## config.mk

```make
export PLATFORM = asap7
export DESIGN_NAME = serial_packet_decoder
export DESIGN_NICKNAME = d
export VERILOG_FILES = /design/src/rtl/serial_packet_pkg.sv /design/src/rtl/sync_fifo.sv /design/src/rtl/serial_packet_decoder.sv
export SDC_FILE = /design/constraint.sdc
export NUM_CORES = 1
export LEC_CHECK = 0
export BUFFER_PORTS_ARGS = -buffer_cell BUFx4_ASAP7_75t_R
export CORE_UTILIZATION = 55
export CORNER = TC
export DETAILED_ROUTE_END_ITERATION = 10
export PLACE_DENSITY_LB_ADDON = 0.15
export SLEW_MARGIN = 20
export SYNTH_ARGS = -nofsm -noshare
export SYNTH_HDL_FRONTEND = slang
export SYNTH_SLANG_ARGS = --single-unit
```

## constraint.sdc

```tcl
# times in ps, capacitances in fF
create_clock -name clock -period 410 [get_ports clock]
set_clock_uncertainty 10 [all_clocks]
set_input_delay 82 -clock clock [delete_from_list [all_inputs] [get_ports clock]]
set_output_delay 82 -clock clock [all_outputs]
set_load 2 [all_outputs]
```

## src/rtl/serial_packet_pkg.sv

```systemverilog
// Shared types and constants for the serial packet decoder.
// Contents: byte/length widths, default header byte and length limit,
// decoder FSM state enum, and the FIFO entry payload struct.
package serial_packet_pkg;

    localparam int unsigned BYTE_W      = 8;
    localparam int unsigned LEN_W       = 16;
    localparam int unsigned DEF_MAX_LEN = 1024;
    localparam logic [BYTE_W-1:0] DEF_MAGIC = 8'h51;

    typedef enum logic [2:0] {
        ST_IDLE,
        ST_LEN_HI,
        ST_LEN_LO,
        ST_DATA,
        ST_DISCARD,
        ST_CHECK
    } state_t;

    // One FIFO entry: payload byte plus end-of-packet marker.
    typedef struct packed {
        logic              last;
        logic [BYTE_W-1:0] data;
    } entry_t;

    localparam int unsigned ENTRY_W = $bits(entry_t);

endpackage

```

## src/rtl/sync_fifo.sv

```systemverilog
// Single-clock FIFO with wrap-bit pointers.
// Ports: clock, clear_n (async active-low reset), i_push/i_wdata write side,
// i_pop read side, o_rdata head entry, o_full, o_empty.
// A push while full is accepted only if the head is popped in the same cycle.
module sync_fifo #(
    parameter int unsigned WIDTH = 9,
    parameter int unsigned DEPTH = 8
) (
    input  logic             clock,
    input  logic             clear_n,
    input  logic             i_push,
    input  logic [WIDTH-1:0] i_wdata,
    input  logic             i_pop,
    output logic [WIDTH-1:0] o_rdata,
    output logic             o_full,
    output logic             o_empty
);

    localparam int unsigned AW = $clog2(DEPTH);

    logic [AW:0]      r_wr_ptr;
    logic [AW:0]      r_rd_ptr;
    logic [WIDTH-1:0] r_mem [DEPTH];
    logic             w_do_push;
    logic             w_do_pop;

    assign o_empty   = (r_wr_ptr == r_rd_ptr);
    assign o_full    = (r_wr_ptr[AW] != r_rd_ptr[AW]) &&
                       (r_wr_ptr[AW-1:0] == r_rd_ptr[AW-1:0]);
    assign w_do_pop  = i_pop && !o_empty;
    assign w_do_push = i_push && (!o_full || w_do_pop);
    assign o_rdata   = r_mem[r_rd_ptr[AW-1:0]];

    // Storage and pointers; storage is cleared so the head reads 0 after reset.
    always_ff @(posedge clock or negedge clear_n) begin
        if (!clear_n) begin
            r_wr_ptr <= '0;
            r_rd_ptr <= '0;
            for (int i = 0; i < int'(DEPTH); i++) begin
                r_mem[i] <= '0;
            end
        end else begin
            if (w_do_push) begin
                r_mem[r_wr_ptr[AW-1:0]] <= i_wdata;
                r_wr_ptr                <= r_wr_ptr + (AW+1)'(1);
            end
            if (w_do_pop) begin
                r_rd_ptr <= r_rd_ptr + (AW+1)'(1);
            end
        end
    end

endmodule

```

## src/rtl/serial_packet_decoder.sv

```systemverilog
// Framed packet parser between a UART receiver and a packet consumer.
// Frame: MAGIC, length[15:8], length[7:0], payload (plus checksum byte when
// SERIAL_PACKET_CHECKSUM_EN is defined).
// Ports: clock, clear_n (async active-low reset); in_valid/in_data byte input;
// out_valid/out_data/out_last/out_ready payload stream; packet_valid,
// length_error, overflow_error (and checksum_error) one-cycle pulses; busy.
module serial_packet_decoder
    import serial_packet_pkg::*;
#(
    parameter logic [BYTE_W-1:0] MAGIC      = DEF_MAGIC,
    parameter int unsigned       MAX_LEN    = DEF_MAX_LEN,
    parameter int unsigned       FIFO_DEPTH = 8
) (
    input  logic              clock,
    input  logic              clear_n,
    input  logic              in_valid,
    input  logic [BYTE_W-1:0] in_data,
    output logic              out_valid,
    output logic [BYTE_W-1:0] out_data,
    output logic              out_last,
    input  logic              out_ready,
    output logic              packet_valid,
    output logic              length_error,
    output logic              overflow_error,
`ifdef SERIAL_PACKET_CHECKSUM_EN
    output logic              checksum_error,
`endif
    output logic              busy
);

    state_t            r_state, w_state_nxt;
    logic [BYTE_W-1:0] r_len_hi, w_len_hi_nxt;
    logic [LEN_W-1:0]  r_remaining, w_remaining_nxt;
    logic              r_pkt, w_pkt_nxt;
    logic              r_lerr, w_lerr_nxt;
    logic              r_ovf, w_ovf_nxt;
`ifdef SERIAL_PACKET_CHECKSUM_EN
    logic [BYTE_W-1:0] r_xor, w_xor_nxt;
    logic              r_cerr, w_cerr_nxt;
`endif

    logic [LEN_W-1:0]  w_len;
    logic              w_push;
    logic              w_pop;
    logic              w_full;
    logic              w_empty;
    entry_t            w_wentry;
    entry_t            w_rentry;

    assign w_len     = {r_len_hi, in_data};
    assign w_pop     = out_valid && out_ready;
    assign out_valid = !w_empty;
    assign out_data  = w_rentry.data;
    assign out_last  = w_rentry.last;
    assign busy      = (r_state != ST_IDLE);

    assign packet_valid   = r_pkt;
    assign length_error   = r_lerr;
    assign overflow_error = r_ovf;
`ifdef SERIAL_PACKET_CHECKSUM_EN
    assign checksum_error = r_cerr;
`endif

    // State and datapath registers.
    always_ff @(posedge clock or negedge clear_n) begin
        if (!clear_n) begin
            r_state     <= ST_IDLE;
            r_len_hi    <= '0;
            r_remaining <= '0;
            r_pkt       <= 1'b0;
            r_lerr      <= 1'b0;
            r_ovf       <= 1'b0;
`ifdef SERIAL_PACKET_CHECKSUM_EN
            r_xor       <= '0;
            r_cerr      <= 1'b0;
`endif
        end else begin
            r_state     <= w_state_nxt;
            r_len_hi    <= w_len_hi_nxt;
            r_remaining <= w_remaining_nxt;
            r_pkt       <= w_pkt_nxt;
            r_lerr      <= w_lerr_nxt;
            r_ovf       <= w_ovf_nxt;
`ifdef SERIAL_PACKET_CHECKSUM_EN
            r_xor       <= w_xor_nxt;
            r_cerr      <= w_cerr_nxt;
`endif
        end
    end

    // Next-state, FIFO push and pulse generation; advances only on in_valid.
    always_comb begin
        w_state_nxt     = r_state;
        w_len_hi_nxt    = r_len_hi;
        w_remaining_nxt = r_remaining;
        w_pkt_nxt       = 1'b0;
        w_lerr_nxt      = 1'b0;
        w_ovf_nxt       = 1'b0;
        w_push          = 1'b0;
        w_wentry.data   = in_data;
        w_wentry.last   = (r_remaining == LEN_W'(1));
`ifdef SERIAL_PACKET_CHECKSUM_EN
        w_xor_nxt       = r_xor;
        w_cerr_nxt      = 1'b0;
`endif
        if (in_valid) begin
            unique case (r_state)
                ST_IDLE: begin
                    if (in_data == MAGIC) w_state_nxt = ST_LEN_HI;
                end
                ST_LEN_HI: begin
                    w_len_hi_nxt = in_data;
                    w_state_nxt  = ST_LEN_LO;
                end
                ST_LEN_LO: begin
`ifdef SERIAL_PACKET_CHECKSUM_EN
                    w_xor_nxt = '0;
`endif
                    w_remaining_nxt = w_len;
                    if (w_len == '0) begin
`ifdef SERIAL_PACKET_CHECKSUM_EN
                        w_state_nxt = ST_CHECK;
`else
                        w_state_nxt = ST_IDLE;
`endif
                    end else if (w_len > LEN_W'(MAX_LEN)) begin
                        w_lerr_nxt  = 1'b1;
                        w_state_nxt = ST_DISCARD;
                    end else begin
                        w_state_nxt = ST_DATA;
                    end
                end
                ST_DATA: begin
                    // A full FIFO still takes the byte if the head leaves this cycle.
                    if (!w_full || w_pop) w_push    = 1'b1;
                    else                  w_ovf_nxt = 1'b1;
`ifdef SERIAL_PACKET_CHECKSUM_EN
                    w_xor_nxt = r_xor ^ in_data;
`endif
                    if (r_remaining != '0) w_remaining_nxt = r_remaining - LEN_W'(1);
                    if (r_remaining == LEN_W'(1)) begin
`ifdef SERIAL_PACKET_CHECKSUM_EN
                        w_state_nxt = ST_CHECK;
`else
                        w_pkt_nxt   = 1'b1;
                        w_state_nxt = ST_IDLE;
`endif
                    end
                end
                ST_DISCARD: begin
                    if (r_remaining != '0) w_remaining_nxt = r_remaining - LEN_W'(1);
                    if (r_remaining <= LEN_W'(1)) w_state_nxt = ST_IDLE;
                end
                ST_CHECK: begin
`ifdef SERIAL_PACKET_CHECKSUM_EN
                    if (in_data == r_xor) w_pkt_nxt  = 1'b1;
                    else                  w_cerr_nxt = 1'b1;
`endif
                    w_state_nxt = ST_IDLE;
                end
                default: w_state_nxt = ST_IDLE;
            endcase
        end
    end

    sync_fifo #(
        .WIDTH (ENTRY_W),
        .DEPTH (FIFO_DEPTH)
    ) u_fifo (
        .clock   (clock),
        .clear_n (clear_n),
        .i_push  (w_push),
        .i_wdata (w_wentry),
        .i_pop   (w_pop),
        .o_rdata (w_rentry),
        .o_full  (w_full),
        .o_empty (w_empty)
    );

endmodule

```

## Word-level counts from Yosys, hierarchy flattened

Cells that the tools add are included.

| word-level totals | value |
|---|---|
| bits in registers | 110 |
| latch bits | 0 |
| bits in writable memories | 0 |
| memory bits (read-only) | 0 |
| bits of input ports | 12 |
| output and inout port bits | 14 |
| logic and storage cells | 84 |
| memories | 0 |

| operators by class | value |
|---|---|
| add/subtract/negate cells | 3 |
| multiply operators | 0 |
| divide/modulo/power cells | 0 |
| magnitude comparators | 5 |
| equal/unequal tests | 13 |
| shifts and indexed selects | 0 |
| mux-type cells | 27 |
| bitwise gates (word level) | 2 |
| reductions and logical operators | 18 |

Operator list:

| operator | count |
|---|---|
| bitwise mux 72 bit | 1 |
| one-hot mux 16 bit (2 select lines) | 1 |
| binary-select mux 9 bit (select 3 bit) | 1 |
| demux 9 bit (select 3 bit) | 1 |
| 2-to-1 mux 9 bit | 3 |
| equality test 16 x 1 -> 1 bit, second input constant | 1 |
| > comparator 16 x 11 -> 1 bit, second input constant | 1 |
| <= comparator 16 x 1 -> 1 bit, second input constant | 1 |
| logical NOT 16 bit | 1 |
| 2-to-1 mux 16 bit | 1 |
| nonzero test 16 bit | 1 |
| subtractor 16 x 1 -> 16 bit, second input constant | 1 |
| 2-to-1 mux 3 bit | 5 |
| one-hot mux 3 bit (5 select lines) | 1 |
| 2-to-1 mux 1 bit | 13 |
| adder 4 x 1 -> 4 bit, second input constant | 2 |
| equality test 8 x 7 -> 1 bit, second input constant | 1 |
| greater-or-equal comparator 4 bit, second input constant | 2 |
| inverter 3 -> 4 bit | 2 |
| equality test 3 x 2 -> 1 bit, second input constant | 2 |
| logical AND 1 bit | 5 |
| equality test 4 bit | 1 |
| less-than comparator 4 x 1 -> 1 bit, second input constant | 1 |
| inequality test 2 x 1 -> 1 bit, second input constant | 2 |
| other kinds (14) | 17 |

## Logic depth before layout (Yosys ltp)

Gate-level depths: netlist of the first run.

| logic depth | value |
|---|---|
| depth after elaboration | 8 |
| mapped depth | 8 |
| mapped depth without buffers | 5 |

## Modules after synthesis

Synthesis of the first run repeated with hierarchy kept, for this count alone.

| unflattened totals | value |
|---|---|
| cells, all modules | 673 |
| area, all modules | 93.152 sq um |

By module, submodules not included:

| module | times used | cells each | area each (sq um) | sequential area each (sq um) |
|---|---|---|---|---|
| sync_fifo | 1 | 481 | 65.625 | 30.326 |
| serial_packet_decoder | 1 | 192 | 27.527 | 11.372 |

## Worst setup path after synthesis of the first run

No wires, ideal clock.

| path | value |
|---|---|
| path kind | input port to flip-flop |
| start | input port in_valid |
| end | register u_fifo.r_mem[25] in the netlist's numbering |
| library setup time | 18.8 ps |
| arrival | 284.8 ps |
| data required time | 381.2 ps |
| setup slack | 96.3 ps |
| stages on the path | 7 |
| buffers on the path | 2 |
| cells stage by stage | INVx1 -> OR4x1 -> OR5x1 -> BUFx3 -> BUFx6f -> NAND2x1 -> OA21x2 |

| on the way | value |
|---|---|
| cells in the longest elaborated chain, start to end | 2 |

Ends and longest elaborated chain:

| element | line | RTL |
|---|---|---|
| from (decl) | serial_packet_decoder.sv:16 | `input logic in_valid,` |
| 2-to-1 mux 1 bit | serial_packet_decoder.sv:106 | `if (in_valid) begin` |
| logical AND 1 bit | sync_fifo.sv:31 | `assign w_do_push = i_push && (!o_full \|\| w_do_pop);` |
| to (signal, indexed assignment) | sync_fifo.sv:44 | `r_mem[r_wr_ptr[AW-1:0]] <= i_wdata;` |
| to (decl) | sync_fifo.sv:23 | `logic [WIDTH-1:0] r_mem [DEPTH];` |

No other way between the ends.
A chain may end at the register's enable or synchronous reset.

## Worst setup path after layout of the first run

| path | value |
|---|---|
| start | register u_fifo.r_rd_ptr[0] |
| end | output port out_data[5] |

| on the way | value |
|---|---|
| cells in the longest elaborated chain, start to end | 4 |

Ends and longest elaborated chain:

| element | line | RTL |
|---|---|---|
| from (decl) | sync_fifo.sv:22 | `logic [AW:0] r_rd_ptr;` |
| from (signal assigned) | sync_fifo.sv:48 | `r_rd_ptr <= r_rd_ptr + (AW+1)'(1);` |
| inverter 3 -> 4 bit (not written as such) | sync_fifo.sv:32 | `assign o_rdata = r_mem[r_rd_ptr[AW-1:0]];` |
| binary-select mux 9 bit (select 3 bit) | sync_fifo.sv:32 |  |
| 2-to-1 mux 9 bit (not written as such) (2 in series) | sync_fifo.sv:32 |  |
| to (decl) | serial_packet_decoder.sv:19 | `output logic [BYTE_W-1:0] out_data,` |

No other way between the ends. The select of a mux whose other input is x is not followed.

==> results.toml, run 1 <==
[run_status]
status = "complete, no violations"

[detailed_routing]
wl_per_cell_um = 2.25
ant_nets = 0
drcViolationCount = 0
drt-pass1-iter-count = 4
wl_um = 1930
vias = 6374
drtIter0Drc = 212
avgViaCountPerCell = 7.44

[yosys]
yosysSeqAreaShare_pct = 45.1
ys_types = 41
synth-async-reset-ratio_pct = 100
yosysMostFrequentCell = "DFFASRHQNx1"
synth-main-ff-cell = "DFFASRHQNx1"
synth_seq_cells = 110
synth_area_leaders = "DFFASRHQNx1, AO21x1, NAND2x1"
synth_cells = 642
yosysTopAreaCellShare_pct = 45.1
avgSynthCellArea_um2 = 0.144
synth_area_um2 = 92.5
synth_top_area_cell = "DFFASRHQNx1"
ys_warn_count = 1
yosys-top-cells-count = "DFFASRHQNx1, AO21x1, NAND2x1"

[finish]
diodes = 0
area_growth_syn_to_layout_pct = 10.3
fin_area_um2 = 102
drive_gt1_share_pct = 25.3
nNetsFinal = 770
postLayoutCoreUtil_pct = 62.3

[clock_tree]
holdBufCountCts = 0
cts_buffers = 9
clk_path_buf_depth = 2
cts.clk_slew.worst_paths_ps = 32
root_buffer = "BUFx4"
htreeDepth = 3
clkSinkCount = 110
cts_tree = "built"
clock_latency_ps = 69

[global_route]
overflow = 0
grt_max_degree = 63
grt_pass1_vias = 5570
grt_use_total_pct = 10.3
grt_pass1_wl_um = 2970

[timing]
postLayoutSetupSlackWorst_ps = 4.38
finalCritPeriodShare_pct = 98.9
maxSlewHeadroom_pct = 49.0
min_period_ps = 406
slew_violations = 0
worstMarginPinSlew_ps = 163
hold_viol = 0
max_freq_ghz = 2.47
finalSetupViolations = 0
rsz0062_at_grt = "yes"

[run]
drv_cap = 0

[setup_path]
cp_max_fo = 10
worstPathArrival_ps = 314
critPathLaunchType = "register"
endpoint_kind = "primary output"
worstSetupPathType = "register to primary output"
worstPathRequired_ps = 318

[place]
detailed_place_hpwl_um = 1310
place.gp.congestion = 0.568
portBuffers = 25
preCtsSetupSlack_ps = 60.1
place_area_um2 = 98.8

[die]
rows = 47
die_h_um = 15.0
start_util_pct = 56.5
core_area_um2 = 164
fp.dieArea_um2 = 224
ioPinCount = 26
die_x_um = 15.0

[power]
pwr_density_cell_nw_per_um2 = 15800
ir_drop_mv = 4.29
p_leak_nw = 69.6

[worst_hold_path]
min_path_type = "input pin to asynchronous set/reset pin"
through the flow:
step | TNS, ps | std cells | hold WS, ps | total power, mW
3_5_place_dp | 0 | 835 | 47.0 | 1.39
6_report | 0 | 857 | 23.0 | 1.61
4_1_cts | -5.43 | 853 | 26.1 | 1.59
2_1_floorplan | 0 | 751 | 44.2 | 1.28
5_1_grt | -22.3 | 857 | 24.4 | 1.66
3_3_place_gp | 0 | 835 | 46.4 | 1.38
sequential cells by signal, summed over array words and instances, names as in the netlist:
name / cells
length_error: 1
overflow_error: 1
packet_valid: 1
r_len_hi: 8
r_remaining: 16
r_state: 3
u_fifo.r_mem: 72
u_fifo.r_rd_ptr: 4
u_fifo.r_wr_ptr: 4
area by class of cell:
cell class	instances	area, um2
multi-input cells	419	42.7
tie cells	110	4.81
clock buffers	14	1.78
inverters	58	2.61
well taps	94	2.74
fillers	871	61.8
repair buffers	50	5.42
flip-flops and latches	110	41.7
clock inverters	2	0.233
worst paths after layout:
| check | depth (start not counted) | startpoint | end | slack [ps] |
|---|---|---|---|---|
| max | 6 | u_fifo.r_rd_ptr[0] | out_data[5] | 4 |
| min | 1 | clear_n | u_fifo.r_rd_ptr[0] | 23 |
| max reg2reg | 8 | u_fifo.r_rd_ptr[0] | u_fifo.r_mem[28] | 47 |
| min reg2reg | 1 | u_fifo.r_mem[17] | u_fifo.r_mem[17] | 46 |
| max in group asynchronous | 2 | clear_n | u_fifo.r_mem[32] | 248 |
| min in group clock | 2 | in_data[1] | r_len_hi[1] | 41 |
repair_timing:
item,CTS,global route
gates resized for setup,11,15
cloned,1,2
pin swaps,0,12
setup buffers,1,2
setup endpoints to repair,9,10
critical path, stage by stage, from the launching register on:
cell and delay [ps]:
DFFASRHQNx1 71, BUFx6f 28, BUFx4f 27, OA211x2 36, OR3x1 34, OA21x2 20
BUFx4 27
cell usage in the layout, fill, tap and decap left out, types with 4 or more instances in the layout:
| cell | count |
|---|---|
| DFFASRHQNx1 | 110 |
| TIEHIx1 | 110 |
| AO21x1 | 68 |
| NAND2x1 | 59 |
| INVx1 | 55 |
| NOR2x1 | 54 |
| OA21x2 | 40 |
| BUFx4 | 31 |
| OA211x2 | 30 |
| OAI21x1 | 21 |
| AND3x1 | 18 |
| BUFx3 | 16 |
| OR3x1 | 15 |
| OR2x2 | 13 |
| AND4x1 | 12 |
| AO21x2 | 12 |
| AND2x2 | 9 |
| AO32x1 | 9 |
| AND5x1 | 7 |
| XNOR2x2 | 7 |
| AOI22x1 | 7 |
| OR5x1 | 5 |
| AO22x1 | 5 |
| BUFx6f | 5 |
| XOR2x2 | 4 |
| XNOR2x1 | 4 |
| BUFx10 | 4 |
| BUFx4f | 4 |
logic make-up (layout without fill, tap and decap cells):
kind of cell    Yosys count  after routing  share of synthesized area [%]
compound gates          202            202                           23.2
simple gates            201            201                           20.1
buf+inv                 112            124                           8.69
flops                   110            110                           45.1
xor+xnor                 16             16                           2.85
other cells               1            110                         0.0473
power breakdown:
| part | switching (mW) | internal [mW] | leakage, nW |
|---|---|---|---|
| Sequential | 0.126 | 0.490 | 19.7 |
| Combinational | 0.359 | 0.446 | 47.3 |
| Clock | 0.106 | 0.0844 | 2.61 |
layer usage:
| layer | wire length [um] | GRT usage [%] | vias up |
|---|---|---|---|
| M6 | 0 | 0 | 0 |
| M7 | 0 | 0 | - |
| M2 | 707 | 25.3 | 3611 |
| M3 | 964 | 20.8 | 433 |
| M1 | - | - | 2312 |
| M5 | 14 | 1.36 | 0 |
| M4 | 239 | 3.06 | 18 |
(Power assumes the default switching activity.)
==> inputs of run 2 (changes only) <==
==> constraint.sdc (replaced) <==
# times in ps, capacitances in fF
create_clock -name clock -period 470 [get_ports clock]
set_clock_uncertainty 10 [all_clocks]
set_input_delay 94 -clock clock [delete_from_list [all_inputs] [get_ports clock]]
set_output_delay 94 -clock clock [all_outputs]
set_load 2 [all_outputs]
==> run 2 against run 1 <==
Die area did not move. Sequential power decreased by 12%. Final cell count down 1.5%. First-iteration DRC count down 3.3%. Combinational power shrank 18%. Total power fell by 16%. Clock power fell by 21%. Final area shrank 1.9%. Via count down 2.1%. Flip-flop and latch count stayed put. Utilization is 1.2 points lower.
==> results.toml, run 2 (same netlist as run 1, synthesis figures left out) <==
[run_status]
status = "complete, no violations"

[die]
start_util_pct = 56.5
rows = 47
fp.dieArea_um2 = 224
core_area_um2 = 164
die_h_um = 15.0
die_x_um = 15.0
ioPinCount = 26

[clock_tree]
clock_latency_ps = 70
cts_buffers = 9
holdBufCountCts = 0
cts_resized = 0
htreeDepth = 3
clk_path_buf_depth = 2
cts_tree = "built"
cts.clk_slew.worst_paths_ps = 34
clkSinkCount = 110
cts_setup_buffers = 0
root_buffer = "BUFx4"

[setup_path]
r2r-start = "u_fifo.r_rd_ptr[2]"
crit_start = "u_fifo.r_rd_ptr[0]"
worstPathArrival_ps = 350
worstSetupPathType = "register to primary output"
regToRegEndpoint = "u_fifo.r_mem[46]"
worstRegToRegCells = 5
endpoint_kind = "primary output"
cp_max_fo = 33
worstPathRequired_ps = 366
rrSetupSlack_ps = 83
endpoint = "out_data[1]"
worstPathCellList = "BUFx3 > NAND2x1 > OA211x2 > OR3x1 > OA21x2 > BUFx4"
cpPeakStageDelay_ps = 71
critPathLaunchType = "register"
slowest_stage = "DFFASRHQNx1"

[detailed_routing]
vias = 6237
ant_nets = 0
wl_per_cell_um = 2.15
drtIter0Drc = 205
avgViaCountPerCell = 7.39
wl_um = 1820
drcViolationCount = 0
drt-pass1-iter-count = 4

[timing]
postLayoutSetupSlackWorst_ps = 16.3
slew_violations = 0
tns_ps = 0
fin_hold_ws_ps = 36.6
hold_viol = 0
max_freq_ghz = 2.20
rsz0062_at_grt = "no"
finalCritPeriodShare_pct = 96.5
finalSetupViolations = 0
worstMarginPinSlew_ps = 188
min_period_ps = 454
maxSlewHeadroom_pct = 41.4

[place]
detailed_place_hpwl_um = 1250
portBuffers = 25
dpl.cell_count = 828
place.gp.congestion = 0.593
place_area_um2 = 98.2
preCtsSetupSlack_ps = 82.2

[finish]
reg_top3 = "u_fifo.r_mem x72, r_remaining x16, r_len_hi x8"
postLayoutCoreUtil_pct = 61.1
multi_input_area_um2 = 42.7
seqCellArea_um2 = 41.7
area_growth_syn_to_layout_pct = 8.24
final_cells = 844
diodes = 0
regMostFlops = "u_fifo.r_mem"
n_fill_cell = 869
final_cell_mix = "DFFASRHQNx1, TIEHIx1, AO21x1"
nNetsFinal = 757
drive_gt1_share_pct = 23.6
fin_area_um2 = 100
largest_reg_flops = 72

[power]
ir_drop_mv = 3.87
p_leak_nw = 66.1
total_power_mw = 1.35
pwr_density_cell_nw_per_um2 = 13500

[global_route]
grt_pass1_wl_um = 2890
grt_pass1_vias = 5521
overflow = 0
grt_max_degree = 71
grt_use_total_pct = 10.0

[worst_hold_path]
min_path_type = "input pin to asynchronous set/reset pin"

[run]
drv_cap = 0
==> run 2: cell types whose count changed in the layout (fill, tap and decap cells not counted), moves of 2 or more <==
cell    delta
BUFx6f     -4
BUFx4f     -4
INVx3      -2
INVx1      +3
BUFx3      -5
BUFx10     -4
BUFx4      +3
==> run 2: final cells by class <==
cell class                      instances  area share (%)
Multi-Input combinational cell        419            42.7
Sequential cell                       110            41.6
Tie cell                              110            4.81
Timing Repair Buffer                   37            3.66
Tap cell                               94            2.74
Inverter                               58            2.53
Clock buffer                           10            1.09
Clock inverter                          6           0.859
==> run 2: how the worst min path moves through the flow <==
stage	to	slack, ps	cells after the start
after floorplan	u_fifo.r_mem[17]	44	1
after CTS	u_fifo.r_mem[63]	43	1
after global routing	u_fifo.r_mem[63]	40	1
after global placement	u_fifo.r_mem[17]	46	1
after detailed placement	u_fifo.r_mem[17]	48	1
final	u_fifo.r_mem[63]	37	1
==> run 2: where the power goes <==
group,total [mW],internal (mW),switching (mW)
Sequential,0.540,0.428,0.112
Clock,0.151,0.0506,0.101
Combinational,0.658,0.362,0.296
==> run 2: routing by layer <==
layer  global-route usage [%]  up-vias  wire [um]
M1                          -     2286          -
M2                       24.3     3524        672
M3                       20.4      407        915
M4                       2.50       20        210
M5                       1.80        0         20
M6                          0        0          0
M7                          0        -          0
==> run 2: worst max-delay path: cells and delay by family (launching register included) <==
family / cells / cell delay (ps)
buffers and inverters: 2 / 82
DFF: 1 / 71
AOI/OAI and AO/OA: 2 / 64
and+or+nand+nor: 2 / 50
==> inputs of run 3 (changes only) <==
--- a/config.mk
+++ b/config.mk
@@ -10,6 +10,7 @@
 export CORNER = TC
 export DETAILED_ROUTE_END_ITERATION = 10
 export PLACE_DENSITY_LB_ADDON = 0.15
+export RECOVER_POWER = 100
 export SLEW_MARGIN = 20
 export SYNTH_ARGS = -nofsm -noshare
 export SYNTH_HDL_FRONTEND = slang
==> run 3 against run 2 <==
Clock power hardly changed. Setup slack better by 0.35 ps. Register-to-register slack better by 2 ps. Largest power group unchanged. Combinational power hardly changed. Non-clock buffer count stayed put. Die area stayed put. Fmax hardly changed. Sequential power hardly changed. Utilization is 0.25 points lower. Flip-flop and latch count stayed put.
==> results.toml, run 3 (same netlist as run 1, synthesis figures left out) <==
[power]
ir_drop_mv = 3.89
pwr_density_cell_nw_per_um2 = 13500
power_frac_comb_pct = 48.7
switching_share_pct = 37.7
seq_power_share_pct = 40.1
power_switching_uw = 508
p_leak_nw = 65.4
total_power_mw = 1.35
clkPwrFrac_pct = 11.2
p_int_uw = 839

[clock_tree]
root_buffer = "BUFx4"
htreeDepth = 3
clk_path_buf_depth = 2
cts.clk_slew.worst_paths_ps = 34
cts_buffers = 9
cts_setup_buffers = 0
cts_resized = 0
clock_latency_ps = 70
holdBufCountCts = 0
clkSinkCount = 110
cts_tree = "built"

[global_route]
grt_max_degree = 71
overflow = 0
grt_pass1_vias = 5521
grt_pass1_wl_um = 2890
grt_use_total_pct = 10.0

[setup_path]
rrSetupSlack_ps = 85
worstRegToRegCells = 5
worstPathRequired_ps = 366
regToRegEndpoint = "u_fifo.r_mem[0]"
crit_start = "u_fifo.r_rd_ptr[0]"
worstPathArrival_ps = 349
endpoint_kind = "primary output"
r2r-start = "u_fifo.r_rd_ptr[2]"
cp_max_fo = 33
worstSetupPathType = "register to primary output"
critPathLaunchType = "register"
endpoint = "out_data[1]"

[timing]
finalCritPeriodShare_pct = 96.5
finalSetupViolations = 0
rsz0062_at_grt = "no"
worstMarginPinSlew_ps = 314
fin_hold_ws_ps = 45.5
tns_ps = 0
min_period_ps = 453
max_freq_ghz = 2.21
slew_violations = 0
postLayoutSetupSlackWorst_ps = 16.6
maxSlewHeadroom_pct = 1.80
hold_viol = 0

[place]
detailed_place_hpwl_um = 1250
dpl.cell_count = 828
preCtsSetupSlack_ps = 82.2
place_area_um2 = 98.2
place.gp.congestion = 0.593
portBuffers = 25

[finish]
postLayoutCoreUtil_pct = 60.9
reg_top3 = "u_fifo.r_mem x72, r_remaining x16, r_len_hi x8"
multi_input_area_um2 = 42.5
final_cell_mix = "DFFASRHQNx1, TIEHIx1, AO21x1"
regMostFlops = "u_fifo.r_mem"
diodes = 0
seqCellArea_um2 = 41.7
drive_gt1_share_pct = 23.1
nNetsFinal = 757
n_fill_cell = 873
area_growth_syn_to_layout_pct = 7.80
final_cells = 844
fin_area_um2 = 99.7
largest_reg_flops = 72

[die]
rows = 47
fp.dieArea_um2 = 224
die_x_um = 15.0
core_area_um2 = 164
ioPinCount = 26
start_util_pct = 56.5
die_h_um = 15.0

[run_status]
status = "complete, no violations"

[detailed_routing]
wl_per_cell_um = 2.15
vias = 6172
drt-pass1-iter-count = 4
drcViolationCount = 0
ant_nets = 0
wl_um = 1820
drtIter0Drc = 191
avgViaCountPerCell = 7.31

[worst_hold_path]
hold_depth = 1
min_path_type = "register to register"

[run]
drv_cap = 0
run 3: power by group through the flow:
stage,registers (mW),logic [mW],clock network (mW)
3_5_place_dp,0.548,0.657,0
6_report,0.540,0.656,0.151
4_1_cts,0.539,0.659,0.152
3_3_place_gp,0.546,0.648,0
5_1_grt,0.548,0.688,0.160
2_1_floorplan,0.519,0.597,0
run 3: cell type report:
cell class	instances	area share [%]
Sequential cell	110	41.8
Timing Repair Buffer	37	3.48
Tie cell	110	4.83
Clock inverter	6	0.863
Multi-Input combinational cell	419	42.6
Tap cell	94	2.75
Inverter	58	2.54
Clock buffer	10	1.10
run 3: worst min-delay path by stage:
stage                     start               end  slack [ps]
3_3_place_gp   u_fifo.r_mem[17]  u_fifo.r_mem[17]          46
4_1_cts                 clear_n  u_fifo.r_mem[63]          43
5_1_grt              in_data[1]       r_len_hi[1]          46
6_report       u_fifo.r_mem[17]  u_fifo.r_mem[17]          45
3_5_place_dp   u_fifo.r_mem[17]  u_fifo.r_mem[17]          48
2_1_floorplan  u_fifo.r_mem[17]  u_fifo.r_mem[17]          44
run 3: metal layers:
layer	part of all wire [%]	routed length, um	track usage [%]
M6	0	0	0
M5	1.1	20	1.80
M2	37	678	24.3
M3	51	920	20.4
M7	0	0	0
M4	11	195	2.50
run 3: critical path, stage by stage (launching register included):
cell	delay (ps)
DFFASRHQNx1	71
BUFx3	55
NAND2x1	15
OA211x2	43
OR3x1	34
OA21x2	20
BUFx4	27
